===== config.mk =====
export PLATFORM = ihp-sg13g2
export DESIGN_NAME = pipelined_adder_flat
export DESIGN_NICKNAME = d
export VERILOG_FILES = /design/src/rtl/pipelined_adder_if.sv /design/src/rtl/pipelined_adder.sv /design/src/flat_wrapper.sv
export SDC_FILE = /design/constraint.sdc
export NUM_CORES = 1
export LEC_CHECK = 0
export ABC_AREA = 1
export BUFFER_PORTS_ARGS = -buffer_cell sg13g2_buf_2
export CORE_MARGIN = 20
export CORE_UTILIZATION = 52
export DETAILED_ROUTE_END_ITERATION = 8
export GPL_TIMING_DRIVEN = 0
export PLACE_DENSITY = 0.78
export SLEW_MARGIN = 10
export SYNTH_ARGS = -nofsm -noshare
export SYNTH_HDL_FRONTEND = slang
export SYNTH_SLANG_ARGS = --single-unit

===== constraint.sdc =====
create_clock -name clk -period 1.91 [get_ports clk]
set_input_delay 0.0955 -clock clk [delete_from_list [all_inputs] [get_ports clk]]
set_output_delay 0.0955 -clock clk [all_outputs]
set_load 0.005 [all_outputs]

===== src/rtl/pipelined_adder_if.sv =====
// Operand/result handshake bundle for pipelined_adder.
// Carries an extra sub bit when PIPELINED_ADDER_SUB_EN is defined.
interface pipelined_adder_if #(
    parameter int WIDTH = 16
);
    logic             in_valid;
    logic             in_ready;
    logic [WIDTH-1:0] a;
    logic [WIDTH-1:0] b;
    logic             cin;
`ifdef PIPELINED_ADDER_SUB_EN
    logic             sub;
`endif
    logic             out_valid;
    logic             out_ready;
    logic [WIDTH-1:0] sum;
    logic             cout;

    modport master (
`ifdef PIPELINED_ADDER_SUB_EN
        output sub,
`endif
        output in_valid,
        output a,
        output b,
        output cin,
        output out_ready,
        input  in_ready,
        input  out_valid,
        input  sum,
        input  cout
    );

    modport slave (
`ifdef PIPELINED_ADDER_SUB_EN
        input  sub,
`endif
        input  in_valid,
        input  a,
        input  b,
        input  cin,
        input  out_ready,
        output in_ready,
        output out_valid,
        output sum,
        output cout
    );
endinterface


===== src/rtl/pipelined_adder.sv =====
// Pipelined ripple adder: one CHUNK slice per stage, carry registered between stages.
// Define PIPELINED_ADDER_SUB_EN to add a per-operation subtract control.
module pipelined_adder #(
    parameter int WIDTH  = 16,
    parameter int STAGES = 4
) (
    input logic              clk,
    input logic              rst,
    pipelined_adder_if.slave bus
);
    localparam int CHUNK = WIDTH / STAGES;

    if (WIDTH % STAGES != 0) begin : g_chk
        $error("pipelined_adder: WIDTH must be a multiple of STAGES");
    end

    logic             adv;
    logic [WIDTH-1:0] a_in;
    logic [WIDTH-1:0] b_in;
    logic             c_in;

    assign a_in = bus.a;
`ifdef PIPELINED_ADDER_SUB_EN
    // a - b as a + ~b + 1; cin is ignored when subtracting
    assign b_in = bus.sub ? ~bus.b : bus.b;
    assign c_in = bus.sub ? 1'b1 : bus.cin;
`else
    assign b_in = bus.b;
    assign c_in = bus.cin;
`endif

    for (genvar k = 0; k < STAGES; k++) begin : g_st
        localparam int IW = WIDTH - k * CHUNK;
        localparam int SW = (k + 1) * CHUNK;

        logic [IW-1:0]  a_p;
        logic [IW-1:0]  b_p;
        logic           c_p;
        logic           v_p;
        logic [CHUNK:0] part;
        logic [SW-1:0]  s_nx;
        logic           v;
        logic           c;
        logic [SW-1:0]  s;

        if (k == 0) begin : g_src
            assign a_p  = a_in;
            assign b_p  = b_in;
            assign c_p  = c_in;
            assign v_p  = bus.in_valid;
            assign s_nx = part[CHUNK-1:0];
        end else begin : g_src
            assign a_p  = g_st[k-1].g_fwd.a_r;
            assign b_p  = g_st[k-1].g_fwd.b_r;
            assign c_p  = g_st[k-1].c;
            assign v_p  = g_st[k-1].v;
            assign s_nx = {part[CHUNK-1:0], g_st[k-1].s};
        end

        assign part = {1'b0, a_p[CHUNK-1:0]}
                    + {1'b0, b_p[CHUNK-1:0]}
                    + {{CHUNK{1'b0}}, c_p};

        // Data only loads on valid slots so the output holds across bubbles
        always_ff @(posedge clk or posedge rst) begin
            if (rst) begin
                v <= 1'b0;
                c <= 1'b0;
                s <= '0;
            end else if (adv) begin
                v <= v_p;
                if (v_p) begin
                    c <= part[CHUNK];
                    s <= s_nx;
                end
            end
        end

        if (k < STAGES - 1) begin : g_fwd
            logic [IW-CHUNK-1:0] a_r;
            logic [IW-CHUNK-1:0] b_r;

            always_ff @(posedge clk or posedge rst) begin
                if (rst) begin
                    a_r <= '0;
                    b_r <= '0;
                end else if (adv && v_p) begin
                    a_r <= a_p[IW-1:CHUNK];
                    b_r <= b_p[IW-1:CHUNK];
                end
            end
        end
    end

    assign adv           = !g_st[STAGES-1].v | bus.out_ready;
    assign bus.in_ready  = adv;
    assign bus.out_valid = g_st[STAGES-1].v;
    assign bus.sum       = g_st[STAGES-1].s;
    assign bus.cout      = g_st[STAGES-1].c;
endmodule


===== src/flat_wrapper.sv =====
// flat-port wrapper written by rule: the top's interface ports become plain ports
module pipelined_adder_flat 
#(
    parameter int WIDTH  = 16,
    parameter int STAGES = 4
)
  (clk, rst, bus_in_valid, bus_a, bus_b, bus_cin, bus_out_ready, bus_in_ready, bus_out_valid, bus_sum, bus_cout);
  pipelined_adder_if #(.WIDTH(WIDTH)) bus_i ();
  input logic clk;
  input logic rst;
  input wire logic [$bits(bus_i.in_valid)-1:0] bus_in_valid;
  input wire logic [$bits(bus_i.a)-1:0] bus_a;
  input wire logic [$bits(bus_i.b)-1:0] bus_b;
  input wire logic [$bits(bus_i.cin)-1:0] bus_cin;
  input wire logic [$bits(bus_i.out_ready)-1:0] bus_out_ready;
  output wire logic [$bits(bus_i.in_ready)-1:0] bus_in_ready;
  output wire logic [$bits(bus_i.out_valid)-1:0] bus_out_valid;
  output wire logic [$bits(bus_i.sum)-1:0] bus_sum;
  output wire logic [$bits(bus_i.cout)-1:0] bus_cout;
  assign bus_i.in_valid = bus_in_valid;
  assign bus_i.a = bus_a;
  assign bus_i.b = bus_b;
  assign bus_i.cin = bus_cin;
  assign bus_i.out_ready = bus_out_ready;
  assign bus_in_ready = bus_i.in_ready;
  assign bus_out_valid = bus_i.out_valid;
  assign bus_sum = bus_i.sum;
  assign bus_cout = bus_i.cout;
  pipelined_adder #(.WIDTH(WIDTH), .STAGES(STAGES)) u_core (.clk(clk), .rst(rst), .bus(bus_i));
endmodule

===== ihp-sg13g2_excerpts/config.mk =====
# Some lines of ihp-sg13g2/config.mk
# A value set with ?= is a default, which the design's own settings replace.
export DONT_USE_CELLS += \
sg13g2_lgcp_1 \
sg13g2_sighold \
sg13g2_slgcp_1 \
sg13g2_dfrbp_2
export MIN_ROUTING_LAYER    ?= Metal2
export MAX_ROUTING_LAYER    ?= Metal5

===== ihp-sg13g2_excerpts/tech.lef =====
# Some lines of ihp-sg13g2/lef/sg13g2_tech.lef
LAYER Metal2
  TYPE ROUTING ;
  DIRECTION VERTICAL ;
  PITCH 0.48 ;
  WIDTH 0.20 ;
END Metal2
LAYER Metal3
  TYPE ROUTING ;
  DIRECTION HORIZONTAL ;
  PITCH 0.42 ;
  WIDTH 0.20 ;
END Metal3
LAYER Metal4
  TYPE ROUTING ;
  DIRECTION VERTICAL ;
  PITCH 0.48 ;
  WIDTH 0.20 ;
END Metal4
LAYER Metal5
  TYPE ROUTING ;
  DIRECTION HORIZONTAL ;
  PITCH 0.42 ;
  WIDTH 0.20 ;
END Metal5
# Some lines of ihp-sg13g2/lef/sg13g2_stdcell.lef
SITE CoreSite
  CLASS CORE ;
  SIZE 0.48 BY 3.78 ;
END CoreSite

===== ihp-sg13g2_excerpts/setRC.tcl =====
# Some lines of ihp-sg13g2/setRC.tcl
# kohm/um and pF/um, for estimates until the routed wires are extracted.
set_layer_rc -layer Metal2 -resistance 2.53519E-03 -capacitance 1.69121E-04
set_layer_rc -layer Metal3 -resistance 1.54329E-03 -capacitance 1.82832E-04
set_layer_rc -layer Metal4 -resistance 6.31424E-04 -capacitance 1.66454E-04
set_layer_rc -layer Metal5 -resistance 6.84051E-04 -capacitance 8.57431E-05
set_wire_rc -signal -resistance 2.07259E-03 -capacitance 1.73072E-04
set_wire_rc -clock -resistance 2.48603E-03 -capacitance 1.44812E-04

===== ihp-sg13g2_excerpts/cells.lib =====
/* An excerpt, not the whole library; the values are those that the flow read. Cells: for some kinds
   of gate, the type with the most total area after synthesis (run 1). It also covers part of the
   worst setup path after synthesis (run 1). Delay tables are given for some arcs of that path, cut
   to the rows and columns near its slews and loads. Of an arc's conditions, only those that set its
   delay on the path are kept. Everything else is left out. */
/* ihp-sg13g2/lib/sg13g2_stdcell_typ_1p20V_25C.lib */
library (sg13g2_stdcell_typ_1p20V_25C) {
  delay_model : table_lookup;
  capacitive_load_unit (1,pf);
  leakage_power_unit : "1pW";
  time_unit : "1ns";
  voltage_unit : "1V";
  nom_temperature : 25;
  nom_voltage : 1.2;
  operating_conditions (sg13g2_stdcell_typ_1p20V_25C) {
    process : 1;
    temperature : 25;
    voltage : 1.2;
  }
  lu_table_template (TIMING_DELAY_7x7ds1) {
    variable_1 : input_net_transition;
    variable_2 : total_output_net_capacitance;
  }
  cell (sg13g2_a21oi_1) {
    area : 9.072;
    cell_leakage_power : 114.477;
    pin (Y) {
      direction : "output";
      function : "!((A1*A2)+B1)";
      max_capacitance : 0.3;
    }
    pin (A1) {
      direction : "input";
      capacitance : 0.00301392;
      rise_capacitance : 0.00298592;
      fall_capacitance : 0.00304192;
    }
    pin (A2) {
      direction : "input";
      capacitance : 0.00304949;
      rise_capacitance : 0.00309582;
      fall_capacitance : 0.00300316;
    }
    pin (B1) {
      direction : "input";
      capacitance : 0.00287829;
      rise_capacitance : 0.0029488;
      fall_capacitance : 0.00280779;
    }
  }
  cell (sg13g2_buf_16) {
    area : 45.36;
    pin (X) {
      direction : "output";
      function : "A";
      max_capacitance : 4.8;
      timing () {
        related_pin : "A";
        timing_sense : positive_unate;
        timing_type : combinational;
        cell_rise (TIMING_DELAY_7x7ds1) {
          index_1 ("0.0186, 0.0966");
          index_2 ("0.001, 0.3744");
          values ( \
            "0.0559696, 0.129942", \
            "0.09361, 0.168776" \
          );
        }
      }
    }
    pin (A) {
      direction : "input";
      capacitance : 0.0170499;
      rise_capacitance : 0.0173358;
      fall_capacitance : 0.016764;
    }
  }
  cell (sg13g2_dfrbpq_1) {
    area : 48.9888;
    cell_leakage_power : 510.516;
    pin (Q) {
      direction : "output";
      function : "IQ";
      max_capacitance : 0.3;
      timing () {
        related_pin : "CLK";
        timing_sense : non_unate;
        timing_type : rising_edge;
        cell_rise (TIMING_DELAY_7x7ds1) {
          index_1 ("0.0186, 0.0966");
          index_2 ("0.001, 0.0234");
          values ( \
            "0.156312, 0.221556", \
            "0.193883, 0.259702" \
          );
        }
      }
    }
    pin (CLK) {
      direction : "input";
      capacitance : 0.00276968;
      rise_capacitance : 0.00296935;
      fall_capacitance : 0.00253673;
    }
    pin (D) {
      direction : "input";
      capacitance : 0.00141962;
      rise_capacitance : 0.00140953;
      fall_capacitance : 0.00142972;
    }
    pin (RESET_B) {
      direction : "input";
      capacitance : 0.00508666;
      rise_capacitance : 0.00509659;
      fall_capacitance : 0.00507838;
    }
    ff (IQ,IQN) {
      clear : "RESET_B'";
      clocked_on : "CLK";
      next_state : "D";
    }
  }
  cell (sg13g2_mux2_1) {
    area : 18.144;
    pin (X) {
      direction : "output";
      function : "(!S*A0)+(S*A1)";
      max_capacitance : 0.3;
      timing () {
        related_pin : "S";
        timing_sense : negative_unate;
        timing_type : combinational;
        when : "(A0 * !A1)";
        cell_fall (TIMING_DELAY_7x7ds1) {
          index_1 ("0.0186, 0.0966");
          index_2 ("0.001, 0.0234");
          values ( \
            "0.138607, 0.204684", \
            "0.171992, 0.237997" \
          );
        }
      }
    }
    pin (A0) {
      direction : "input";
      capacitance : 0.00278055;
      rise_capacitance : 0.00282301;
      fall_capacitance : 0.00273808;
    }
    pin (A1) {
      direction : "input";
      capacitance : 0.00288461;
      rise_capacitance : 0.0029269;
      fall_capacitance : 0.00284232;
    }
    pin (S) {
      direction : "input";
      capacitance : 0.00505031;
      rise_capacitance : 0.00509659;
      fall_capacitance : 0.00500403;
    }
  }
  cell (sg13g2_nand2_1) {
    area : 7.2576;
    cell_leakage_power : 81.2456;
    pin (Y) {
      direction : "output";
      function : "!(A*B)";
      max_capacitance : 0.3;
    }
    pin (A) {
      direction : "input";
      capacitance : 0.00288593;
      rise_capacitance : 0.00292764;
      fall_capacitance : 0.00284422;
    }
    pin (B) {
      direction : "input";
      capacitance : 0.00297812;
      rise_capacitance : 0.00309603;
      fall_capacitance : 0.0028602;
    }
  }
  cell (sg13g2_nand2_2) {
    area : 10.8864;
    pin (Y) {
      direction : "output";
      function : "!(A*B)";
      max_capacitance : 0.6;
      timing () {
        related_pin : "A";
        timing_sense : negative_unate;
        timing_type : combinational;
        cell_rise (TIMING_DELAY_7x7ds1) {
          index_1 ("0.0186, 0.0966");
          index_2 ("0.001, 0.0468, 0.078");
          values ( \
            "0.0204448, 0.0866931, 0.130066", \
            "0.0389719, 0.129352, 0.17423" \
          );
        }
      }
    }
    pin (A) {
      direction : "input";
      capacitance : 0.00559162;
      rise_capacitance : 0.00568422;
      fall_capacitance : 0.00549903;
    }
    pin (B) {
      direction : "input";
      capacitance : 0.00571313;
      rise_capacitance : 0.00595231;
      fall_capacitance : 0.00547395;
    }
  }
}

# Use of the excerpt's cells after synthesis (run 1)
# synth_cells_by_type
cell_type,count,total_area_um2
dfrbpq_1,96,4702.9
nand2_1,56,406.4
a21oi_1,43,390.1
mux2_1,21,381.0
nand2_2,21,228.6
buf_16,2,90.7
other types (15),168,1634.8
all cells,407,7834.6

# Cell delays on the worst setup path before layout (run 1)
# OpenSTA, ideal clock, no wires.
# synth_path_start
path_type,reg-to-reg
launch_clock_arrival_ns,0.0000
# synth_path_arcs
cell_type,pins,edge_in_out,input_slew_ns,fanout,load_pF,cell_delay_ns,out_arrival_ns
dfrbpq_1,CLK->Q,rise->rise,0.0000,2,0.0077,0.1669,0.1669
nor2b_2,B_N->Y,rise->rise,0.0430,4,0.0232,0.1560,0.3229
inv_4,A->Y,rise->fall,0.1125,6,0.0228,0.0550,0.3779
nand2_2,A->Y,fall->rise,0.0388,1,0.0087,0.0374,0.4154
buf_8,A->X,rise->rise,0.0314,9,0.0746,0.0910,0.5063
buf_16,A->X,rise->rise,0.0504,10,0.0510,0.0813,0.5876
mux2_1,S->X,rise->fall,0.0280,1,0.0014,0.1439,0.7315
# synth_path_end
arrival_ns,0.7315
required_time_ns,1.7882
setup_slack_ns,1.0567

==> results of run 1 <==
[synth_stat cells]
cell type,n,area (um2)
nand2_2,21,229
xnor2_1,12,174
a21oi_1,43,390
nand2_1,56,406
buf_16,2,90.7
buf_8,6,142
inv_4,1,10.9
nand2b_1,4,36.3
dfrbpq_1,96,4700
buf_4,7,102
buf_2,1,9.07
mux2_1,21,381
inv_1,34,185
mux2_2,5,99.8
nor2_2,5,54.4
nand3_1,8,72.6
nor2b_2,1,12.7
o21ai_1,22,200
nor2_1,45,327
xor2_1,12,174
inv_2,5,36.3
[power breakdown]
group	switching [mW]	internal [mW]	total, mW
Combinational	0.955	0.968	1.92
Clock	0.450	0.631	1.08
Sequential	0.278	3.86	4.14
Total	1.68	5.46	7.15
[worst max-delay path by stage]
stage | start | end | slack (ns)
5_1_grt | u_core.bus.out_valid | u_core.g_st[0].g_fwd.a_r[6] | 0.30
4_1_cts | u_core.bus.out_valid | u_core.g_st[0].g_fwd.a_r[0] | 0.36
2_1_floorplan | rst | u_core.bus.cout | 0.77
3_5_place_dp | u_core.bus.out_valid | u_core.g_st[0].g_fwd.a_r[0] | 0.37
3_3_place_gp | rst | u_core.bus.sum[10] | 0.43
6_report | u_core.bus.out_valid | u_core.g_st[0].g_fwd.a_r[2] | 0.39
[final cells by class]
class	instances	area, um2	area share [%]
multi-input combinational	255	2560	27.2
clock buffer	17	392	4.17
buffer	16	343	3.65
sequential	96	4700	50.1
inverter	40	234	2.49
timing repair buffer	114	1160	12.4
[layout by cell type, fill, tap and decap left out, drive strengths merged]
| cell type | Yosys | layout |
|---|---|---|
| a21oi | 43 | 43 |
| inv | 40 | 40 |
| xor2 | 12 | 12 |
| dfrbpq | 96 | 96 |
| nand3 | 8 | 8 |
| nand2b | 4 | 4 |
| mux2 | 26 | 26 |
| xnor2 | 12 | 12 |
| o21ai | 22 | 22 |
| nand2 | 77 | 77 |
| nor2b | 1 | 1 |
| buf | 16 | 121 |
| dlygate4sd3 | 0 | 26 |
| nor2 | 50 | 50 |
[routing by layer]
layer	vias up	GRT usage (%)	wire (um)
Metal1	1638	-	-
Metal2	1220	17.6	6750
Metal3	23	9.61	4980
Metal4	0	0	244
Metal5	-	0	0
[cells by family (layout without fill, tap and decap cells)]
logic type	after synthesis	count (layout)	synth area share, %
flops	96	96	60.0
xor+xnor	24	24	4.45
mux	26	26	6.14
buf+inv	56	187	7.34
simple gates	140	140	14.5
compound gates	65	65	7.53
[worst max-delay path, stage by stage (launching register included)]
cell and delay, ns:
dfrbpq_1 0.18, nor2b_2 0.18, inv_4 0.07, nand2_2 0.04
buf_8 0.07, buf_1 0.29, buf_16 0.16, buf_1 0.19
mux2_1 0.20
[flip-flops by register name, summed over array words and instances (netlist names)]
signal / flops
u_core.bus.sum: 16
u_core.g_st.g_fwd.a_r: 24
u_core.bus.out_valid: 1
u_core.g_st.v: 3
u_core.g_st.s: 24
u_core.bus.cout: 1
u_core.g_st.c: 3
u_core.g_st.g_fwd.b_r: 24
[per-stage QoR]
step | power (mW) | hold slack, ns | util (%) | setup slack (ns)
after floorplan | 5.51 | 0.210 | - | 0.768
after global placement | 5.92 | 0.272 | 58.1 | 0.429
after detailed placement | 6.07 | 0.277 | 59.7 | 0.366
after CTS | 7.20 | 0.0131 | 65.4 | 0.364
after global routing | 7.55 | 0.0395 | 65.5 | 0.302
final | 7.15 | 0.0246 | 65.5 | 0.391
==> results_dict.tcl, run 1 <==
set metrics [dict create \
    tns_ns 0 \
    cp.arrival_ns 1.73 \
    drv_fanout 1 \
    cts_root_buf "buf_4" \
    place_area_um2 8570 \
    taps 0 \
    report.final.setup_viol 0 \
    drtAntennaViolNets 0 \
    wirelength_um 12000 \
    gp_congestion 0.494 \
    violations "max-fanout violations" \
    synth_fp_nets 444 \
    finalCritPeriodShare_pct 79.6 \
    slew_headroom_pct 85.6 \
    worstMarginPinSlew_ns 0.360 \
    grt_pass1_wl_um 19700 \
    clock_path_buffers 2 \
    dp.cells 494 \
    dp_hpwl_um 9270 \
    status "finished with violations" \
    io_pins 56 \
    htreeDepth 4 \
    cts_resized 0 \
    slew_viol_final 0 \
    critPathLaunchType "flip-flop" \
    clock-sinks 96 \
    drt-vias-per-instance 5.36 \
    p_leak_nw 383 \
    syn_avg_cell_area_um2 19.2 \
    power.density_nw_per_um2 761 \
    ys_types 21 \
    drc 0 \
    syn_to_final_growth_pct 19.9 \
    cts_hold_buf 26 \
    die_h_um 163 \
    report.final.hold_viol_count 0 \
    grt_overflow 0 \
    fmaxAchievable_ghz 0.658 \
    clkTransAtPathRegs_ns 0.03 \
    reg2reg_depth 8 \
    n_fill_cell 678 \
    cts_made_buffers 17 \
    drtPass1Iterations 4 \
    drive_gt1_share_pct 23.6 \
    dieArea_um2 26500 \
    cts_setup_buffers 0 \
    die_w_um 163 \
    ys_seq_elements 96 \
    insertion_delay_ns 0.33 \
    antenna_found_initial 0 \
    critPathMaxFanout 8 \
    vias 2881 \
    rows 31 \
    cts_tree "built" \
    grt_usage_pct 6.55 \
    whs_path_depth 5 \
    final_nets 577 \
    peakVddDrop_mv 10.1 \
    r2r_slack_ns 0.39 \
    drt-initial-drc-count 124 \
    drv_cap 0 \
    first_global_vias 3136 \
    synth_cells 407 \
    avgRoutedWirePerCell_um 22.3 \
    fin_skew_ns 0.00293 \
    hp-class "in -> reg" \
    reg2reg_from "u_core.bus.out_valid" \
    syn_area_um2 7830 \
    required_ns 2.13 \
    end_kind "flip-flop" \
    ys_seq_area_share_pct 60.0 \
    crit_type "reg -> reg" \
    grt_start_max_net_pins 17 \
    rsz0062_at_grt "no" \
    finalNonFillerCells 538 \
    fp.coreArea_um2 14300 \
    portBuffers 55 \
    fin_area_um2 9390 \
    initial_utilization_pct 54.6 \
    hold_end "u_core.g_st[0].c" \
    period_minus_slack_ns 1.52 \
    r2r_end "u_core.g_st[0].g_fwd.a_r[2]" \
    min-delay-start "bus_b[3]" \
    diodes 0 \
    yosysWarnings 1 \
]
Note: power is estimated with default switching activity, not from simulation.
==> inputs of run 2 (changes only) <==
--- a/config.mk
+++ b/config.mk
@@ -8,10 +8,10 @@
 export ABC_AREA = 1
 export BUFFER_PORTS_ARGS = -buffer_cell sg13g2_buf_2
 export CORE_MARGIN = 20
-export CORE_UTILIZATION = 52
+export CORE_UTILIZATION = 57
 export DETAILED_ROUTE_END_ITERATION = 8
 export GPL_TIMING_DRIVEN = 0
-export PLACE_DENSITY = 0.78
+export PLACE_DENSITY = 0.81
 export SLEW_MARGIN = 10
 export SYNTH_ARGS = -nofsm -noshare
 export SYNTH_HDL_FRONTEND = slang
==> constraint.sdc (replaced) <==
create_clock -name clk -period 1.45 [get_ports clk]
set_input_delay 0.0725 -clock clk [delete_from_list [all_inputs] [get_ports clk]]
set_output_delay 0.0725 -clock clk [all_outputs]
set_load 0.005 [all_outputs]
==> run 2 against run 1 <==
  * The run still ends with max-fanout violations unresolved
  * Core utilization grew 5.8 points
  * Via count grew 3.7%
  * Worst hold slack gained 0.015 ns
  * Critical endpoint is now u_core.g_st[0].g_fwd.b_r[1]
==> results_dict.tcl, run 2 (same netlist as run 1, synthesis figures left out) <==
set metrics [dict create \
    drc 0 \
    top_regs "u_core.g_st.g_fwd.a_r: 24 flops, u_core.g_st.g_fwd.b_r: 24 flops, u_core.g_st.s: 24 flops" \
    finalCritPeriodShare_pct 95.5 \
    wirelength_um 12500 \
    required_ns 1.67 \
    r2r_end "u_core.g_st[0].g_fwd.b_r[1]" \
    drive_gt1_share_pct 23.9 \
    crit_cells 8 \
    fmaxAchievable_ghz 0.722 \
    r2r_slack_ns 0.07 \
    clkTransAtPathRegs_ns 0.03 \
    rsz0062_at_grt "no" \
    die_h_um 157 \
    die_w_um 157 \
    portBuffers 55 \
    layout_commonest_cell "dfrbpq_1" \
    diodes 0 \
    critPathMaxFanout 8 \
    n_fill_cell 582 \
    clock-sinks 96 \
    drv_cap 0 \
    ff_latch_area_um2 4700 \
    vias 2987 \
    avgRoutedWirePerCell_um 23.1 \
    hp-class "in -> reg" \
    cts_setup_buffers 0 \
    crit_type "reg -> reg" \
    dr_wl_metal3_um 5120 \
    critPathBufInv 5 \
    rows 30 \
    fp.coreArea_um2 13200 \
    initial_utilization_pct 59.2 \
    clock_path_buffers 2 \
    wl_metal4_um 221 \
    insertion_delay_ns 0.34 \
    grt_start_max_net_pins 17 \
    report.final.hold_viol_count 0 \
    drt-initial-drc-count 167 \
    status "finished with violations" \
    cts_root_buf "buf_4" \
    cpMaxStageDelayCell "mux2_1" \
    crit_path_end "u_core.g_st[0].g_fwd.b_r[1]" \
    final_cell_mix "dfrbpq_1 (96), buf_2 (58), nand2_1 (56)" \
    grt_usage_pct 7.32 \
    multi_input_area_um2 2560 \
    cts_tree "built" \
    peakVddDrop_mv 7.10 \
    drv_fanout 1 \
    power.density_nw_per_um2 1000 \
    slew_headroom_pct 90.3 \
    power_mw 9.45 \
    p_leak_nw 313 \
    io_pins 56 \
    dieArea_um2 24700 \
    first_global_vias 3148 \
    antenna_found_initial 0 \
    dp.cells 495 \
    taps 0 \
    critPathLaunchType "flip-flop" \
    worstMarginPinSlew_ns 0.243 \
    reg2reg_from "u_core.bus.out_valid" \
    reg2reg_depth 8 \
    violations "max-fanout violations" \
    slew_viol_final 0 \
    max_stage_delay_ns 0.21 \
    drtPass1Iterations 4 \
    dp_hpwl_um 9360 \
    worstPathCellList "nor2b_2 > inv_4 > nand2_2 > buf_8 > buf_2 > buf_16 > buf_1 > mux2_1" \
    grt_overflow 0 \
    fin_skew_ns 0.00607 \
    utilization_pct 71.3 \
    metal2_length_um 7130 \
    htreeDepth 4 \
    tns_ns 0 \
    syn_to_final_growth_pct 20.3 \
    finalNonFillerCells 540 \
    final_nets 579 \
    drt-vias-per-instance 5.53 \
    grt_pass1_wl_um 19900 \
    crit_family "buffers and inverters" \
    gp_congestion 0.511 \
    end_kind "flip-flop" \
    cts_made_buffers 17 \
    report.final.setup_viol 0 \
    period_minus_slack_ns 1.38 \
    startpoint "u_core.bus.out_valid" \
    drtAntennaViolNets 0 \
    cp.arrival_ns 1.61 \
]
-- run 2: cell count changes in the layout (fill, tap and decap cells not counted), sizes merged --
cell / before / now
dlygate4sd3: 26 / 28
-- run 2: worst min-delay path by stage --
stage / from / endpoint / slack [ns] / cells after the start
2_1_floorplan: bus_a[8] / u_core.g_st[0].g_fwd.a_r[4] / 0.19 / 2
3_3_place_gp: bus_a[11] / u_core.g_st[0].g_fwd.a_r[7] / 0.25 / 3
3_5_place_dp: bus_b[8] / u_core.g_st[0].g_fwd.b_r[4] / 0.25 / 3
4_1_cts: bus_a[1] / u_core.g_st[0].s[1] / 0.03 / 4
5_1_grt: bus_in_valid / u_core.g_st[0].g_fwd.b_r[9] / 0.04 / 4
6_report: bus_a[1] / u_core.g_st[0].s[1] / 0.04 / 4
-- run 2: metal layers --
layer | share of wire, % | GRT usage (%)
Metal5 | 0 | 0
Metal3 | 41 | 10.6
Metal2 | 57 | 19.7
Metal4 | 1.8 | 0
-- run 2: worst register-to-register path, stage by stage, from the launching register on --
cell and delay [ns]:
dfrbpq_1 0.18, nor2b_2 0.18, inv_4 0.07, nand2_2 0.04, buf_8 0.07, buf_2 0.18
buf_16 0.12, buf_1 0.20, mux2_1 0.21
-- run 2: layout make-up --
cell class | instances | share of cell area, %
sequential | 96 | 49.9
multi-input combinational | 255 | 27.1
timing repair buffer | 116 | 12.7
clock buffer | 17 | 4.16
buffer | 16 | 3.64
inverter | 40 | 2.48
-- run 2: power breakdown --
part           switching, mW  internal, mW
clock network          0.598         0.832
logic                   1.28          1.28
registers              0.368          5.09
total                   2.25          7.20
-- run 2: repair_timing --
| item | 4_1_cts | 5_1_grt |
|---|---|---|
| pin swaps | 0 | 0 |
| cloned | 0 | 0 |
| resized for setup | 1 | 1 |
| hold endpoints to repair | 30 | 0 |
| endpoints found under the setup margin | 16 | 1 |
| hold buffers | 28 | 0 |
-- run 2: stage by stage --
| stage | setup WS [ns] | hold slack, ns | instance area [um2] |
|---|---|---|---|
| final | 0.0653 | 0.0392 | 9430 |
| after global routing | 0.00212 | 0.0360 | 9430 |
| after CTS | 0.0680 | 0.0298 | 9430 |
| after detailed placement | -0.0760 | 0.252 | 8570 |
| after global placement | -0.00683 | 0.249 | 8340 |
| after floorplan | 0.331 | 0.187 | 7840 |
==> inputs of run 3 (changes only) <==
--- a/config.mk
+++ b/config.mk
@@ -12,6 +12,7 @@
 export DETAILED_ROUTE_END_ITERATION = 8
 export GPL_TIMING_DRIVEN = 0
 export PLACE_DENSITY = 0.81
+export RECOVER_POWER = 50
 export SLEW_MARGIN = 10
 export SYNTH_ARGS = -nofsm -noshare
 export SYNTH_HDL_FRONTEND = slang
==> run 3 against run 2 <==
  * Critical path depth unchanged
  * Die area unchanged
  * Non-clock buffer count unchanged
  * Fmax up 0.97%
  * Highest routed layer unchanged
  * Cell area down 0.40%
  * The flow still finishes with violations (max-fanout violations)
  * Combinational power down 2%
  * Sequential power about the same
  * Largest power group unchanged
  * Critical endpoint unchanged
==> results_dict.tcl, run 3 (same netlist as run 1, synthesis figures left out) <==
set metrics [dict create \
    power.density_nw_per_um2 1000 \
    status "finished with violations" \
    fin_skew_ns 0.00566 \
    r2r_slack_ns 0.08 \
    grt_usage_pct 7.32 \
    drt-initial-drc-count 150 \
    htreeDepth 4 \
    clock_path_buffers 2 \
    critPathLaunchType "flip-flop" \
    cp.arrival_ns 1.59 \
    avgRoutedWirePerCell_um 23.0 \
    rsz0062_at_grt "no" \
    n_fill_cell 579 \
    required_ns 1.67 \
    place_area_um2 8570 \
    slew_viol_final 0 \
    first_global_vias 3148 \
    dieArea_um2 24700 \
    fmaxAchievable_ghz 0.729 \
    insertion_delay_ns 0.34 \
    dp_hpwl_um 9360 \
    die_h_um 157 \
    grt_overflow 0 \
    drtAntennaViolNets 0 \
    dp.cells 495 \
    die_w_um 157 \
    startpoint "u_core.bus.out_valid" \
    crit_type "reg -> reg" \
    gp_congestion 0.511 \
    critPathMaxFanout 8 \
    cts_made_buffers 17 \
    worst_slack_ns 0.0786 \
    layout_commonest_cell "dfrbpq_1" \
    drive_gt1_share_pct 20.2 \
    hp-class "in -> reg" \
    worstMarginPinSlew_ns 0.241 \
    diodes 0 \
    drv_cap 0 \
    cts_setup_buffers 0 \
    drtPass1Iterations 4 \
    portBuffers 55 \
    reg2reg_depth 8 \
    drv_fanout 1 \
    grt_pass1_wl_um 19900 \
    finalNonFillerCells 540 \
    timing.hold.ws_ns 0.0394 \
    period_minus_slack_ns 1.37 \
    report.final.setup_viol 0 \
    report.final.hold_viol_count 0 \
    pre_cts_ws_ns -0.0760 \
    taps 0 \
    clkTransAtPathRegs_ns 0.03 \
    top_regs "u_core.g_st.g_fwd.a_r: 24 flops, u_core.g_st.g_fwd.b_r: 24 flops, u_core.g_st.s: 24 flops" \
    rows 30 \
    drc 0 \
    io_pins 56 \
    cts_root_buf "buf_4" \
    fp.coreArea_um2 13200 \
    antenna_found_initial 0 \
    final_nets 579 \
    vias 2968 \
    r2r_end "u_core.g_st[0].g_fwd.b_r[1]" \
    grt_start_max_net_pins 17 \
    peakVddDrop_mv 7.05 \
    slew_headroom_pct 90.4 \
    initial_utilization_pct 59.2 \
    clock-sinks 96 \
    cts_tree "built" \
    crit_path_end "u_core.g_st[0].g_fwd.b_r[1]" \
    fin_area_um2 9390 \
    ff_latch_area_um2 4700 \
    violations "max-fanout violations" \
    p_leak_nw 314 \
    end_kind "flip-flop" \
    drt-vias-per-instance 5.50 \
    final_cell_mix "dfrbpq_1 (96), nand2_1 (56), buf_1 (49)" \
    finalCritPeriodShare_pct 94.6 \
    multi_input_area_um2 2550 \
    wirelength_um 12400 \
    reg2reg_from "u_core.bus.out_valid" \
    syn_to_final_growth_pct 19.8 \
]
## run 3: worst min path at each step
stage / endpoint / cells past startpoint / startpoint / slack (ns)
global route: u_core.g_st[0].g_fwd.b_r[9] / 4 / bus_in_valid / 0.04
finish: u_core.g_st[0].s[1] / 4 / bus_a[1] / 0.04
detailed placement: u_core.g_st[0].g_fwd.b_r[4] / 3 / bus_b[8] / 0.25
global placement: u_core.g_st[0].g_fwd.a_r[7] / 3 / bus_a[11] / 0.25
CTS: u_core.g_st[0].s[1] / 4 / bus_a[1] / 0.03
floorplan: u_core.g_st[0].g_fwd.a_r[4] / 2 / bus_a[8] / 0.19
## run 3: per-stage QoR
stage          total power, mW  utilization (%)  setup TNS (ns)
5_1_grt                   9.92             71.0               0
3_5_place_dp              8.00             64.8          -0.707
6_report                  9.39             71.0               0
4_1_cts                   9.51             71.3               0
2_1_floorplan             7.25                -               0
3_3_place_gp              7.79             63.0         -0.0839
## run 3: critical path, stage by stage, from the launching register on
cell and delay [ns]:
dfrbpq_1 0.18, nor2b_2 0.18, inv_4 0.07, nand2_2 0.04, buf_8 0.07, buf_2 0.18
buf_16 0.12, buf_1 0.20, mux2_1 0.21
## run 3: layer usage
metal   track usage [%]  up-vias  wire (um)
Metal3             10.6       31       5080
Metal2             19.7     1287       7100
Metal4                0        0        252
Metal1                -     1650          -
Metal5                0        -          0
## run 3: area by class of cell
class | count | area share, %
buffer | 16 | 3.65
clock buffer | 17 | 4.17
inverter | 40 | 2.47
multi-input combinational | 255 | 27.2
sequential | 96 | 50.1
timing repair buffer | 116 | 12.4
## run 3: report_power, final
group / internal, mW / switching (mW) / total [mW]
clock: 0.832 / 0.599 / 1.43
sequential: 5.09 / 0.365 / 5.45
combinational: 1.23 / 1.28 / 2.51
total: 7.15 / 2.24 / 9.39
## run 3: repair_timing
item,4_1_cts,5_1_grt
gates cloned,0,0
hold buffers,28,0
gates resized for setup,1,1
setup endpoints to repair,16,1
hold endpoints to repair,30,0
pin swaps,0,0
